[src/rtl/output_port_scheduler_pkg.sv]
// Shared router globals and scheduler state encoding.
package output_port_scheduler_pkg;

    localparam int PORT_N      = 0;
    localparam int PORT_S      = 1;
    localparam int PORT_E      = 2;
    localparam int PORT_W      = 3;
    localparam int PORT_CACHE  = 4;

    localparam int OUT_CREDITS = 4;

    typedef enum logic [1:0] {
        ST_IDLE      = 2'd0,
        ST_GRANT     = 2'd1,
        ST_NO_CREDIT = 2'd2
    } sched_state_e;

endpackage

[src/rtl/output_port_scheduler_rr_pick.sv]
// Combinational round-robin picker: first set request at or after ptr wins.
module rr_pick #(
    parameter int N     = 5,
    parameter int PTR_W = 3
) (
    input  logic [N-1:0]     req,
    input  logic [PTR_W-1:0] ptr,
    output logic [N-1:0]     winner,
    output logic             valid
);

    logic [PTR_W:0]   sum;
    logic [PTR_W-1:0] idx;

    // Scan upward from ptr, wrapping at N, and keep the first hit.
    always_comb begin
        winner = '0;
        valid  = 1'b0;
        sum    = '0;
        idx    = '0;
        for (int k = 0; k < N; k++) begin
            sum = {1'b0, ptr} + (PTR_W+1)'(k);
            if (sum >= (PTR_W+1)'(N)) begin
                sum = sum - (PTR_W+1)'(N);
            end
            idx = sum[PTR_W-1:0];
            if (!valid && req[idx]) begin
                winner[idx] = 1'b1;
                valid       = 1'b1;
            end
        end
    end

endmodule

[src/rtl/output_port_scheduler.sv]
// Output-port round-robin scheduler with burst hold and downstream credits.
//   state        | meaning
//   ST_IDLE      | no request, no grant
//   ST_GRANT     | grant_valid high, a flit moves this cycle
//   ST_NO_CREDIT | requests pending but downstream buffer full
module output_port_scheduler
    import output_port_scheduler_pkg::*;
#(
    parameter int NUM_REQ   = 5,
    parameter int CREDITS   = OUT_CREDITS,
    parameter int CREDIT_W  = 3,
    parameter int MAX_BURST = 4
) (
    input  logic                clk,
    input  logic                reset,
    input  logic [NUM_REQ-1:0]  req,
    input  logic [NUM_REQ-1:0]  lock,
    input  logic                credit_return,
    output logic [NUM_REQ-1:0]  grant,
    output logic                grant_valid,
    output logic [NUM_REQ-1:0]  stall,
    output logic [CREDIT_W-1:0] credit_count,
    output logic                credit_overflow
);

    localparam int PTR_W   = $clog2(NUM_REQ);
    localparam int BURST_W = $clog2(MAX_BURST) + 1;

    sched_state_e        state_q, state_d;
    logic [NUM_REQ-1:0]  grant_q, grant_d;
    logic [PTR_W-1:0]    ptr_q, ptr_d;
    logic [BURST_W-1:0]  burst_q, burst_d;
    logic [CREDIT_W-1:0] credit_q, credit_d;
    logic                ovf_q, ovf_d;

    logic [NUM_REQ-1:0]  pick_winner;
    logic                pick_valid;
    logic [PTR_W-1:0]    cur_idx, win_idx;
    logic [CREDIT_W:0]   eff_credit, credit_sum;
    logic                hold;
    logic                gv_d;

    function automatic logic [PTR_W-1:0] next_ptr(input logic [PTR_W-1:0] idx);
        return (idx == PTR_W'(NUM_REQ-1)) ? '0 : idx + 1'b1;
    endfunction

    rr_pick #(.N(NUM_REQ), .PTR_W(PTR_W)) u_pick (
        .req    (req),
        .ptr    (ptr_q),
        .winner (pick_winner),
        .valid  (pick_valid)
    );

    // Index of the current grantee and of the round-robin winner.
    always_comb begin
        cur_idx = '0;
        win_idx = '0;
        for (int i = 0; i < NUM_REQ; i++) begin
            if (grant_q[i])     cur_idx = PTR_W'(i);
            if (pick_winner[i]) win_idx = PTR_W'(i);
        end
    end

    // Next state, grant, pointer, burst and credit computation.
    always_comb begin
        state_d    = ST_IDLE;
        grant_d    = '0;
        ptr_d      = ptr_q;
        burst_d    = '0;
        gv_d       = 1'b0;
        // A same-edge return counts toward the credit available for granting.
        eff_credit = {1'b0, credit_q} + {{CREDIT_W{1'b0}}, credit_return};
        hold       = (state_q == ST_GRANT) && req[cur_idx] && lock[cur_idx] &&
                     (burst_q < BURST_W'(MAX_BURST-1)) && (eff_credit != '0);

        if (pick_valid) begin
            if (eff_credit == '0) begin
                state_d = ST_NO_CREDIT;
            end else begin
                state_d = ST_GRANT;
                gv_d    = 1'b1;
                if (hold) begin
                    grant_d = grant_q;
                    burst_d = burst_q + 1'b1;
                    ptr_d   = next_ptr(cur_idx);
                end else begin
                    grant_d = pick_winner;
                    ptr_d   = next_ptr(win_idx);
                end
            end
        end

        credit_sum = eff_credit - {{CREDIT_W{1'b0}}, gv_d};
        credit_d   = (credit_sum > (CREDIT_W+1)'(CREDITS)) ? CREDIT_W'(CREDITS)
                                                            : credit_sum[CREDIT_W-1:0];
        ovf_d      = ovf_q | (credit_return && (credit_q == CREDIT_W'(CREDITS)));
    end

    // State registers update on the falling edge like the rest of the fabric.
    always_ff @(negedge clk or negedge reset) begin
        if (!reset) begin
            state_q  <= ST_IDLE;
            grant_q  <= '0;
            ptr_q    <= '0;
            burst_q  <= '0;
            credit_q <= CREDIT_W'(CREDITS);
            ovf_q    <= 1'b0;
        end else begin
            state_q  <= state_d;
            grant_q  <= grant_d;
            ptr_q    <= ptr_d;
            burst_q  <= burst_d;
            credit_q <= credit_d;
            ovf_q    <= ovf_d;
        end
    end

    assign grant           = grant_q;
    assign grant_valid     = (state_q == ST_GRANT);
    assign stall           = req & ~(grant_q & {NUM_REQ{grant_valid}});
    assign credit_count    = credit_q;
    assign credit_overflow = ovf_q;

endmodule

[config.mk]
export PLATFORM = ihp-sg13g2
export DESIGN_NAME = output_port_scheduler
export DESIGN_NICKNAME = d
export VERILOG_FILES = /design/src/rtl/output_port_scheduler_pkg.sv /design/src/rtl/output_port_scheduler_rr_pick.sv /design/src/rtl/output_port_scheduler.sv
export SDC_FILE = /design/constraint.sdc
export NUM_CORES = 1
export LEC_CHECK = 0
export BUFFER_PORTS_ARGS = -buffer_cell sg13g2_buf_2
export CORE_UTILIZATION = 30
export DETAILED_ROUTE_END_ITERATION = 6
export GPL_ROUTABILITY_DRIVEN = 0
export SLEW_MARGIN = 40
export SYNTH_ARGS = -nofsm -noshare
export SYNTH_HDL_FRONTEND = slang
export SYNTH_SLANG_ARGS = --single-unit
[constraint.sdc]
create_clock -name clk -period 3.3 [get_ports clk]
set_clock_uncertainty 0.1 [all_clocks]
set_input_delay 0.66 -clock clk [delete_from_list [all_inputs] [get_ports clk]]
set_output_delay 0.66 -clock clk [all_outputs]
set_load 0.1 [all_outputs]
==> results of run 1 <==
==> cells in the final DEF, fill, tap and decap left out, types with 6 or more instances in the layout <==
master    count
buf_1        69
buf_2        33
inv_1        27
nand2_1      21
o21ai_1      17
dfrbpq_1     16
nor2_1       14
and2_1       11
mux2_1       10
a22oi_1       9
nand3_1       9
nor2b_1       8
nor3_1        8
a21oi_2       8
a221oi_1      7
nor4_1        7
buf_4         7
and3_1        6
a21oi_1       6
==> how the worst max path moves through the flow <==
stage,from,to,slack (ns)
after floorplan,req[0],grant[1]$_DFFE_NN0P_,-0.46
after global placement,req[1],ptr_q[0]$_DFFE_NN0P_,-0.47
after detailed placement,req[1],ptr_q[0]$_DFFE_NN0P_,-0.52
after CTS,req[0],ptr_q[0]$_DFFE_NN0P_,-0.27
after global routing,req[0],grant[3]$_DFFE_NN0P_,-0.41
final,req[0],ptr_q[0]$_DFFE_NN0P_,-0.32
==> flip-flops by register name (all words and copies together) (netlist names) <==
register / count
burst_q: 2
credit_count: 3
credit_overflow: 1
grant: 5
ptr_q: 3
state_q: 2
==> kinds of logic after synthesis <==
logic type                Yosys count  synth area share [%]
muxes                              10                  6.34
DFF                                16                  27.4
and+or+nand+nor                   116                  38.1
xor gates and xnor gates            2                  1.01
AOI/OAI and AO/OA                  52                  19.2
buffers and inverters              24                  7.99
==> routing by layer <==
metal	up-vias	wire length (µm)	GRT usage, %
Metal3	48	3000	8.24
Metal4	0	232	0
Metal5	-	0	0
Metal2	931	4230	17.2
Metal1	1036	-	-
==> worst max-delay path: stages <==
cell	delay, ns
buf_16	0.06
and2_1	0.08
a22oi_1	0.10
a221oi_1	0.11
buf_2	0.12
nor4_2	0.21
buf_2	0.14
buf_1	0.07
a22oi_1	0.07
o21ai_1	0.08
a22oi_1	0.11
a21o_1	0.13
==> metrics by stage <==
step	area (µm²)	std cells	worst slack, ns
after floorplan	2900	220	-0.457
after global placement	3500	305	-0.472
after detailed placement	3500	305	-0.516
after CTS	3930	337	-0.266
after global routing	3940	337	-0.406
final	3940	337	-0.323
==> power by group through the flow <==
stage / registers (mW) / clock network [mW] / logic (mW)
final: 0.423 / 0.145 / 1.21
after global routing: 0.431 / 0.168 / 1.31
after CTS: 0.422 / 0.145 / 1.18
after detailed placement: 0.423 / 0.0219 / 1.09
after global placement: 0.421 / 0.0219 / 1.08
after floorplan: 0.500 / 0.0219 / 0.726
==> synth_stat cells, types with 4 or more instances <==
master	number	area, µm²
nand2_1	23	167
o21ai_1	17	154
dfrbpq_1	16	784
nor2_1	15	109
a21oi_1	13	118
and2_1	12	109
inv_1	12	65.3
mux2_1	10	181
nor2b_1	10	90.7
nor3_1	10	90.7
a22oi_1	9	97.6
nand3_1	9	81.6
a221oi_1	7	102
nor4_1	7	76.2
and3_1	6	76.2
a21o_1	5	63.5
buf_1	5	36.3
nand2b_1	5	45.4
buf_8	4	94.3
==> cell type report <==
type | instances | area, µm² | share of cell area, %
clock buffer | 5 | 72.6 | 1.84
clock inverter | 16 | 87.1 | 2.21
multi-input combinational | 180 | 1920 | 48.8
inverter | 11 | 59.9 | 1.52
sequential | 16 | 784 | 19.9
timing repair buffer | 109 | 1010 | 25.7
==> timing repair <==
action | in CTS | in global routing
pin swaps | 24 | 18
endpoints found under the setup margin | 20 | 15
setup buffers | 12 | 1
gates cloned | 0 | 0
gates resized for setup | 23 | 7
==> run summary, run 1 <==
STA
* worst max-slew margin expressed relative to the limit: 90.5%
* RSZ-0062 raised after global routing: true
* transition at the pin with the smallest max-transition slack: 0.237 ns
* final number of max-transition violations: 0
* setup slack of the critical path after layout: -0.323 ns
* Total Neg Setup Slack: -3.49 ns
* endpoints failing hold: 0
* worst hold slack: 0.186 ns
* pins over their fanout limit: 0
* number of setup violations in the final report: 15

Route
* DRC violation total after the first TritonRoute iteration: 137
* WL/cell: 22.1 µm
* first-pass iteration count of the detailed router: 4
* DR vias/cell: 5.98
* number of nets with antenna violations after detailed routing: 0
* vias: 2015
* Detailed Route WL: 7.46 mm
* Post-route DRC: 0

Power and ir drop
* proportion of total power due to net switching: 46.7%
* relative contribution of sequential cells to total power: 23.9%
* clock network power share: 8.2%
* portion of total power attributed to combinational logic: 68.0%
* total leakage power: 345 nW
* maximum VDD drop: 4.11 mV
* Pwr per Cell Area: 450 mW/mm²
* internal portion of total power: 945 µW
* total net switching power: 828 µW
* overall power consumption: 1.77 mW

Floorplanning
* total core area: 0.00916 mm²
* initial cell density of the core: 31.2%
* cell row count: 25
* die outline area: 0.0176 mm²
* die span in y: 133 µm
* I/O pin cnt: 28
* number of tap instances: 0
* horizontal extent of the die: 133 µm

Yosys
* cell count after synthesis: 220
* Most used DFF post-synth: dfrbpq_1
* Post-Syn Nets: 233
* post-synthesis instance area: 0.00286 mm²
* Cell variety after synth: 34
* sequential area share after synthesis: 27.4%
* flip-flop and latch count after synthesis: 16
* Synth Warn #: 1
* mean area per synthesized cell: 13.0 µm²

Layout
* fin nets: 352
* number of fill cells in the layout: 595
* antenna diode count: 0
* ratio of cells with drive above 1 in the final layout: 20.5%
* utilization of the core after routing: 43.0%
* layout overhead on the synthesized area: 37.7%

Hold path
* Hold Crit Endpoint: credit_overflow$_DFF_NN0_
* hold_sp: credit_overflow$_DFF_NN0_
* Tightest Hold Check Type: flop to flop
* Cells on Worst Hold Path: 1

Setup path
* data arrival at the endpoint of the critical path: 1.94 ns
* capture instance of the worst register-to-register path: ptr_q[0]$_DFFE_NN0P_
* Setup crit start kind: input port
* Worst R2R Path Depth: 12
* CP Class: input port to flop
* setup slack, reg-to-reg: 1.17 ns
* Max Fanout on Critical Path: 4
* Crit. End Element: flop
* launching point of the worst reg2reg path: ptr_q[2]$_DFFE_NN0P_
* WP data required: 1.62 ns

Placement
* Port Buf Inserts: 27
* half-perimeter wire length of the detailed placement result: 5.72 mm

Clock tree
* clk buf depth: 2
* clock-pin slew reported for the worst setup and hold paths after clock tree synthesis: 0.03 ns
* TritonCTS Buffers: 5
* sinks on the clock net: 16
* clock insertion delay at the later pin of the skew report: 0.19 ns
* clock tree root buffer cell: buf_4
* Hold Buf Count CTS: 0
* number of levels the H-tree was split into: 2
* TritonCTS clock tree: built

Global routing
* GRT Resource Usage Total: 6.07%
* initial antenna violation count: 0
* global-route wire length before repair: 12.3 mm
* via count of the first global-routing pass: 1983
* pin count of the biggest net entering global routing: 9
* total gr overflow: 0

Run status
* violated checks: setup timing
* run status: finished, violations left

Run
* max-cap violations: 0

(Power assumes the default switching activity.)
==> run 2, diff against run 1 <==
RECOVER_POWER = 100   (was not set)
==> run summary, run 2 (synthesis gave the netlist of run 1 again) <==
Setup path
* Setup crit start kind: input port
* data arrival at the endpoint of the critical path: 1.94 ns
* launching point of the worst reg2reg path: ptr_q[2]$_DFFE_NN0P_
* Max Fanout on Critical Path: 4
* cell seen most often among critical-path stages: a22oi_1
* setup slack, reg-to-reg: 1.17 ns
* CP Class: input port to flop
* Max stage delay cell, worst path: nor4_2
* WP buf/inv: 4
* capture instance of the worst register-to-register path: ptr_q[0]$_DFFE_NN0P_
* Top Family by Delay on Critical Path: compound AO/OA/AOI/OAI gates
* WP data required: 1.62 ns
* maximum cell stage delay along the critical path: 0.21 ns
* Crit. End Element: flop
* Worst R2R Path Depth: 12
* cell-by-cell trace of the critical path: buf_16 > and2_1 > a22oi_1 > a221oi_1 > buf_2 > nor4_2 > buf_2 > buf_1 > a22oi_1 > o21ai_1 > a22oi_1 > a21o_1

Clock tree
* sinks on the clock net: 16
* Hold Buf Count CTS: 0
* clock-pin slew reported for the worst setup and hold paths after clock tree synthesis: 0.02 ns
* TritonCTS Buffers: 5
* clk buf depth: 2
* clock tree root buffer cell: buf_4
* TritonCTS clock tree: built
* number of levels the H-tree was split into: 2
* clock insertion delay at the later pin of the skew report: 0.19 ns

Global routing
* GRT Resource Usage Total: 6.07%
* total gr overflow: 0
* initial antenna violation count: 0
* via count of the first global-routing pass: 1983
* pin count of the biggest net entering global routing: 9
* global-route wire length before repair: 12.3 mm

STA
* transition at the pin with the smallest max-transition slack: 0.424 ns
* number of setup violations in the final report: 15
* setup slack of the critical path after layout: -0.325 ns
* worst hold slack: 0.185 ns
* worst max-slew margin expressed relative to the limit: 83.1%
* Total Neg Setup Slack: -3.54 ns
* final number of max-transition violations: 0
* pins over their fanout limit: 0
* endpoints failing hold: 0
* RSZ-0062 raised after global routing: true

Power and ir drop
* overall power consumption: 1.76 mW
* maximum VDD drop: 4.11 mV
* total leakage power: 346 nW
* proportion of total power due to net switching: 46.9%
* internal portion of total power: 933 µW
* Pwr per Cell Area: 449 mW/mm²
* clock network power share: 8.2%
* relative contribution of sequential cells to total power: 24.1%
* total net switching power: 824 µW
* portion of total power attributed to combinational logic: 67.8%

Layout
* commonest cells after routing, fill and taps aside: buf_1, buf_2, inv_1
* max FFs per register: 5
* leading cell type in the layout, fill and taps excluded: buf_1
* antenna diode count: 0
* layout overhead on the synthesized area: 36.9%
* number of fill cells in the layout: 594
* ratio of cells with drive above 1 in the final layout: 19.3%
* number of standard cells in the layout, taps in and fillers out: 337
* fin nets: 352

Floorplanning
* number of tap instances: 0
* cell row count: 25
* horizontal extent of the die: 133 µm
* total core area: 0.00916 mm²
* I/O pin cnt: 28
* die outline area: 0.0176 mm²
* initial cell density of the core: 31.2%
* die span in y: 133 µm

Route
* length of routed Metal4 wiring: 221 µm
* Detailed Route WL: 7.47 mm
* DR vias/cell: 5.99
* Metal3 WL post-DR: 3.02 mm
* vias: 2017
* DRC violation total after the first TritonRoute iteration: 142
* first-pass iteration count of the detailed router: 4
* number of nets with antenna violations after detailed routing: 0
* Post-route DRC: 0
* WL/cell: 22.2 µm
* sum of routed wire segments on Metal2: 4.23 mm

Run status
* run status: finished, violations left
* violated checks: setup timing

Hold path
* hold_sp: credit_overflow$_DFF_NN0_
* Cells on Worst Hold Path: 1
* Hold Crit Endpoint: credit_overflow$_DFF_NN0_
* Tightest Hold Check Type: flop to flop

Placement
* Port Buf Inserts: 27
* Post-Place Setup Slack: -0.516 ns
* number of placed instances, taps included: 305
* half-perimeter wire length of the detailed placement result: 5.72 mm

Run
* max-cap violations: 0

-- run 2: worst reg2reg max path, stage delays in order (launching register included) --
cell	delay, ns
dfrbpq_1	0.24
buf_1	0.22
nor2b_2	0.22
buf_1	0.17
a22oi_1	0.10
nand3_1	0.10
buf_4	0.13
buf_1	0.11
nand2b_1	0.08
a221oi_1	0.15
o21ai_1	0.11
a22oi_1	0.13
a21o_1	0.14
-- run 2: what timing repair did --
item                                    4_1_cts  5_1_grt
setup buffers                                12        1
resized for setup                            23        7
pin swaps                                    24       18
endpoints found under the setup margin       20       15
-- run 2: worst max path at each step --
stage	depth (start not counted)	slack, ns	endpoint	startpoint
floorplan	10	-0.46	grant[1]$_DFFE_NN0P_	req[0]
global placement	11	-0.47	ptr_q[0]$_DFFE_NN0P_	req[1]
detailed placement	11	-0.52	ptr_q[0]$_DFFE_NN0P_	req[1]
CTS	11	-0.27	ptr_q[0]$_DFFE_NN0P_	req[0]
global route	10	-0.41	grant[3]$_DFFE_NN0P_	req[0]
finish	12	-0.32	ptr_q[0]$_DFFE_NN0P_	req[0]
-- run 2: per-layer routing --
metal	up-vias	global-route usage, %	share of wire, %
Metal5	-	0	0
Metal4	0	0	3.0
Metal3	46	8.24	40
Metal2	936	17.2	57
Metal1	1035	-	-
-- run 2: final cells by class --
type / instances / area [µm²] / share of cell area (%)
Clock buffer: 5 / 72.6 / 1.85
Multi-Input combinational cell: 180 / 1920 / 49.1
Timing Repair Buffer: 109 / 991 / 25.3
Sequential cell: 16 / 784 / 20.0
Clock inverter: 16 / 87.1 / 2.22
Inverter: 11 / 59.9 / 1.53
-- run 2: power by group through the flow --
stage	Clock (mW)	Combinational [mW]	Sequential, mW
final	0.144	1.19	0.423
after global routing	0.168	1.30	0.431
after CTS	0.145	1.18	0.422
after detailed placement	0.0219	1.09	0.423
after global placement	0.0219	1.08	0.421
after floorplan	0.0219	0.726	0.500
-- run 2: stage by stage --
step	util, %	instance area (µm²)
floorplan	-	2900
global placement	38.2	3500
detailed placement	38.2	3500
CTS	42.9	3930
global route	42.8	3920
finish	42.8	3920
==> run 3, diff against run 2 <==
ABC_AREA = 1   (was not set)
CORE_UTILIZATION = 45   (was 30)
PLACE_DENSITY = 0.66   (was not set)
==> run summary, run 3 <==
STA
* RSZ-0062 raised after global routing: true
* setup slack of the critical path after layout: -0.182 ns
* worst hold slack: 0.177 ns
* final number of max-transition violations: 0
* transition at the pin with the smallest max-transition slack: 0.426 ns
* pins over their fanout limit: 0
* worst max-slew margin expressed relative to the limit: 83.0%
* endpoints failing hold: 0
* number of setup violations in the final report: 13

Setup path
* WP data required: 1.61 ns
* Max Fanout on Critical Path: 4
* Top Family by Delay on Critical Path: simple AND/OR/NAND/NOR gates
* launching point of the worst reg2reg path: ptr_q[1]$_DFFE_NN0P_
* data arrival at the endpoint of the critical path: 1.79 ns
* cell-by-cell trace of the critical path: buf_16 > inv_4 > nand3_1 > nand2_2 > nand2_2 > buf_1 > a21oi_2 > nand3_1 > buf_4 > nor2_2 > nor2_2 > nand2_2 > nor2_2 > nand2_2 > nand2_2 > a21oi_1
* Setup crit start kind: input port
* CP Class: input port to flop
* Crit. End Element: flop
* Max stage delay cell, worst path: nand3_1
* crit path from: req[1]
* WP buf/inv: 4
* setup slack, reg-to-reg: 1.31 ns
* cell seen most often among critical-path stages: nand2_2
* maximum cell stage delay along the critical path: 0.16 ns

Run
* max-cap violations: 0

Yosys
* area share of the largest cell type after synthesis: 29.3%
* flip-flop and latch count after synthesis: 16
* Post-synth top cells: nand2_1, nor2_1, inv_1
* cell taking the most area after synthesis: dfrbpq_1
* post-synthesis instance area: 0.00267 mm²
* biggest area contributors in the synthesized netlist: dfrbpq_1, nand2_1, nor2_1
* mean area per synthesized cell: 10.7 µm²
* Synth Warn #: 1
* sequential area share after synthesis: 29.3%
* leading cell type by number of instances after synthesis: nand2_1
* Cell variety after synth: 24
* Post-Syn Nets: 263
* Most used DFF post-synth: dfrbpq_1
* cell count after synthesis: 250

Power and ir drop
* proportion of total power due to net switching: 52.2%
* total net switching power: 1.03 mW
* total leakage power: 141 nW
* relative contribution of sequential cells to total power: 21.0%
* portion of total power attributed to combinational logic: 71.7%
* internal portion of total power: 944 µW
* Pwr per Cell Area: 514 mW/mm²
* clock network power share: 7.3%
* maximum VDD drop: 4.38 mV

Clock tree
* clock-pin slew reported for the worst setup and hold paths after clock tree synthesis: 0.02 ns
* TritonCTS clock tree: built
* number of levels the H-tree was split into: 2
* sinks on the clock net: 16
* Hold Buf Count CTS: 0
* clk buf depth: 2
* TritonCTS Buffers: 5
* clock tree root buffer cell: buf_4
* clock insertion delay at the later pin of the skew report: 0.19 ns

Hold path
* hold_sp: credit_overflow$_DFF_NN0_
* Tightest Hold Check Type: flop to flop

Route
* DRC violation total after the first TritonRoute iteration: 84
* number of nets with antenna violations after detailed routing: 0
* WL/cell: 19.3 µm
* first-pass iteration count of the detailed router: 4
* vias: 1980
* DR vias/cell: 5.61
* Detailed Route WL: 6.82 mm
* Post-route DRC: 0

Layout
* Sequential cell area: 784 µm²
* antenna diode count: 0
* max FFs per register: 5
* ratio of cells with drive above 1 in the final layout: 28.9%
* fin nets: 368
* number of standard cells in the layout, taps in and fillers out: 353
* number of fill cells in the layout: 339
* commonest cells after routing, fill and taps aside: buf_1, inv_1, nand2_1
* leading cell type in the layout, fill and taps excluded: buf_1
* multi-input logic area: 0.00187 mm²
* layout overhead on the synthesized area: 43.8%

Floorplanning
* total core area: 0.00581 mm²
* die outline area: 0.0126 mm²
* I/O pin cnt: 28
* die span in y: 112 µm
* number of tap instances: 0
* horizontal extent of the die: 112 µm
* initial cell density of the core: 46.1%
* cell row count: 20

Global routing
* GRT Resource Usage Total: 7.55%
* total gr overflow: 0
* initial antenna violation count: 0
* via count of the first global-routing pass: 1849
* global-route wire length before repair: 10.7 mm
* pin count of the biggest net entering global routing: 9

Run status
* violated checks: setup timing
* run status: finished, violations left

Placement
* number of placed instances, taps included: 323
* Port Buf Inserts: 27
* half-perimeter wire length of the detailed placement result: 5.10 mm

-- run 3: logic make-up after synthesis --
logic type                Yosys count  synth area share [%]
buffers and inverters              37                  8.01
and+or+nand+nor                   154                  47.4
xor gates and xnor gates            2                  1.09
AOI/OAI and AO/OA                  41                  14.2
DFF                                16                  29.3
-- run 3: final timing paths --
| check | to | cells past startpoint |
|---|---|---|
| max | ptr_q[1]$_DFFE_NN0P_ | 16 |
| min | credit_overflow$_DFF_NN0_ | 2 |
| max reg2reg | ptr_q[1]$_DFFE_NN0P_ | 19 |
| min reg2reg | credit_overflow$_DFF_NN0_ | 2 |
| max in group asynchronous | credit_count[1]$_DFF_NN0_ | 2 |
| min in group asynchronous | grant[1]$_DFFE_NN0P_ | 1 |
-- run 3: what timing repair did --
item / in CTS / in global routing
endpoints found under the hold margin: 0 / 0
cloned: 0 / 0
setup buffers: 5 / 9
setup endpoints to repair: 20 / 16
pin swaps: 12 / 24
resized for setup: 27 / 32
-- run 3: power groups by stage --
| stage | registers [mW] | logic (mW) | clock network, mW |
|---|---|---|---|
| global route | 0.420 | 1.55 | 0.164 |
| detailed placement | 0.416 | 1.17 | 0.0219 |
| floorplan | 0.495 | 0.755 | 0.0219 |
| global placement | 0.415 | 1.17 | 0.0219 |
| CTS | 0.414 | 1.25 | 0.146 |
| finish | 0.415 | 1.42 | 0.145 |
-- run 3: area by class of cell --
| type | instances | area share [%] |
|---|---|---|
| sequential | 16 | 20.4 |
| clock buffer | 5 | 1.89 |
| multi-input combinational | 197 | 48.5 |
| clock inverter | 16 | 2.27 |
| inverter | 35 | 6.04 |
| timing repair buffer | 84 | 20.9 |
-- run 3: per-stage QoR --
stage | utilization (%) | TNS [ns] | power, mW | cell area [µm²] | setup WS, ns
finish | 66.2 | -1.55 | 1.98 | 3840 | -0.182
global route | 66.2 | -2.59 | 2.13 | 3840 | -0.239
global placement | 57.0 | -4.08 | 1.61 | 3310 | -0.365
detailed placement | 57.0 | -4.36 | 1.61 | 3310 | -0.358
CTS | 63.5 | -0.788 | 1.81 | 3690 | -0.0956
floorplan | - | -4.09 | 1.27 | 2730 | -0.277
-- run 3: worst register-to-register path, stage by stage (launching register included) --
cell	delay [ns]
dfrbpq_1	0.19
buf_1	0.17
nand2_2	0.12
nand2_1	0.08
inv_1	0.06
nand2_1	0.13
nand2_1	0.09
nand2_2	0.05
nand2_2	0.08
buf_1	0.09
a21oi_2	0.12
nand3_1	0.16
buf_4	0.12
nor2_2	0.06
nor2_2	0.04
nand2_2	0.05
nor2_2	0.05
nand2_2	0.04
nand2_2	0.04
a21oi_1	0.06
-- run 3: layer usage --
layer | vias to the layer above | wire [µm] | global-route usage (%) | part of all wire, %
Metal5 | - | 0 | 0 | 0
Metal4 | 0 | 514 | 0 | 7.5
Metal3 | 82 | 2940 | 11.5 | 43
Metal2 | 872 | 3370 | 19.7 | 49
Metal1 | 1026 | - | - | -
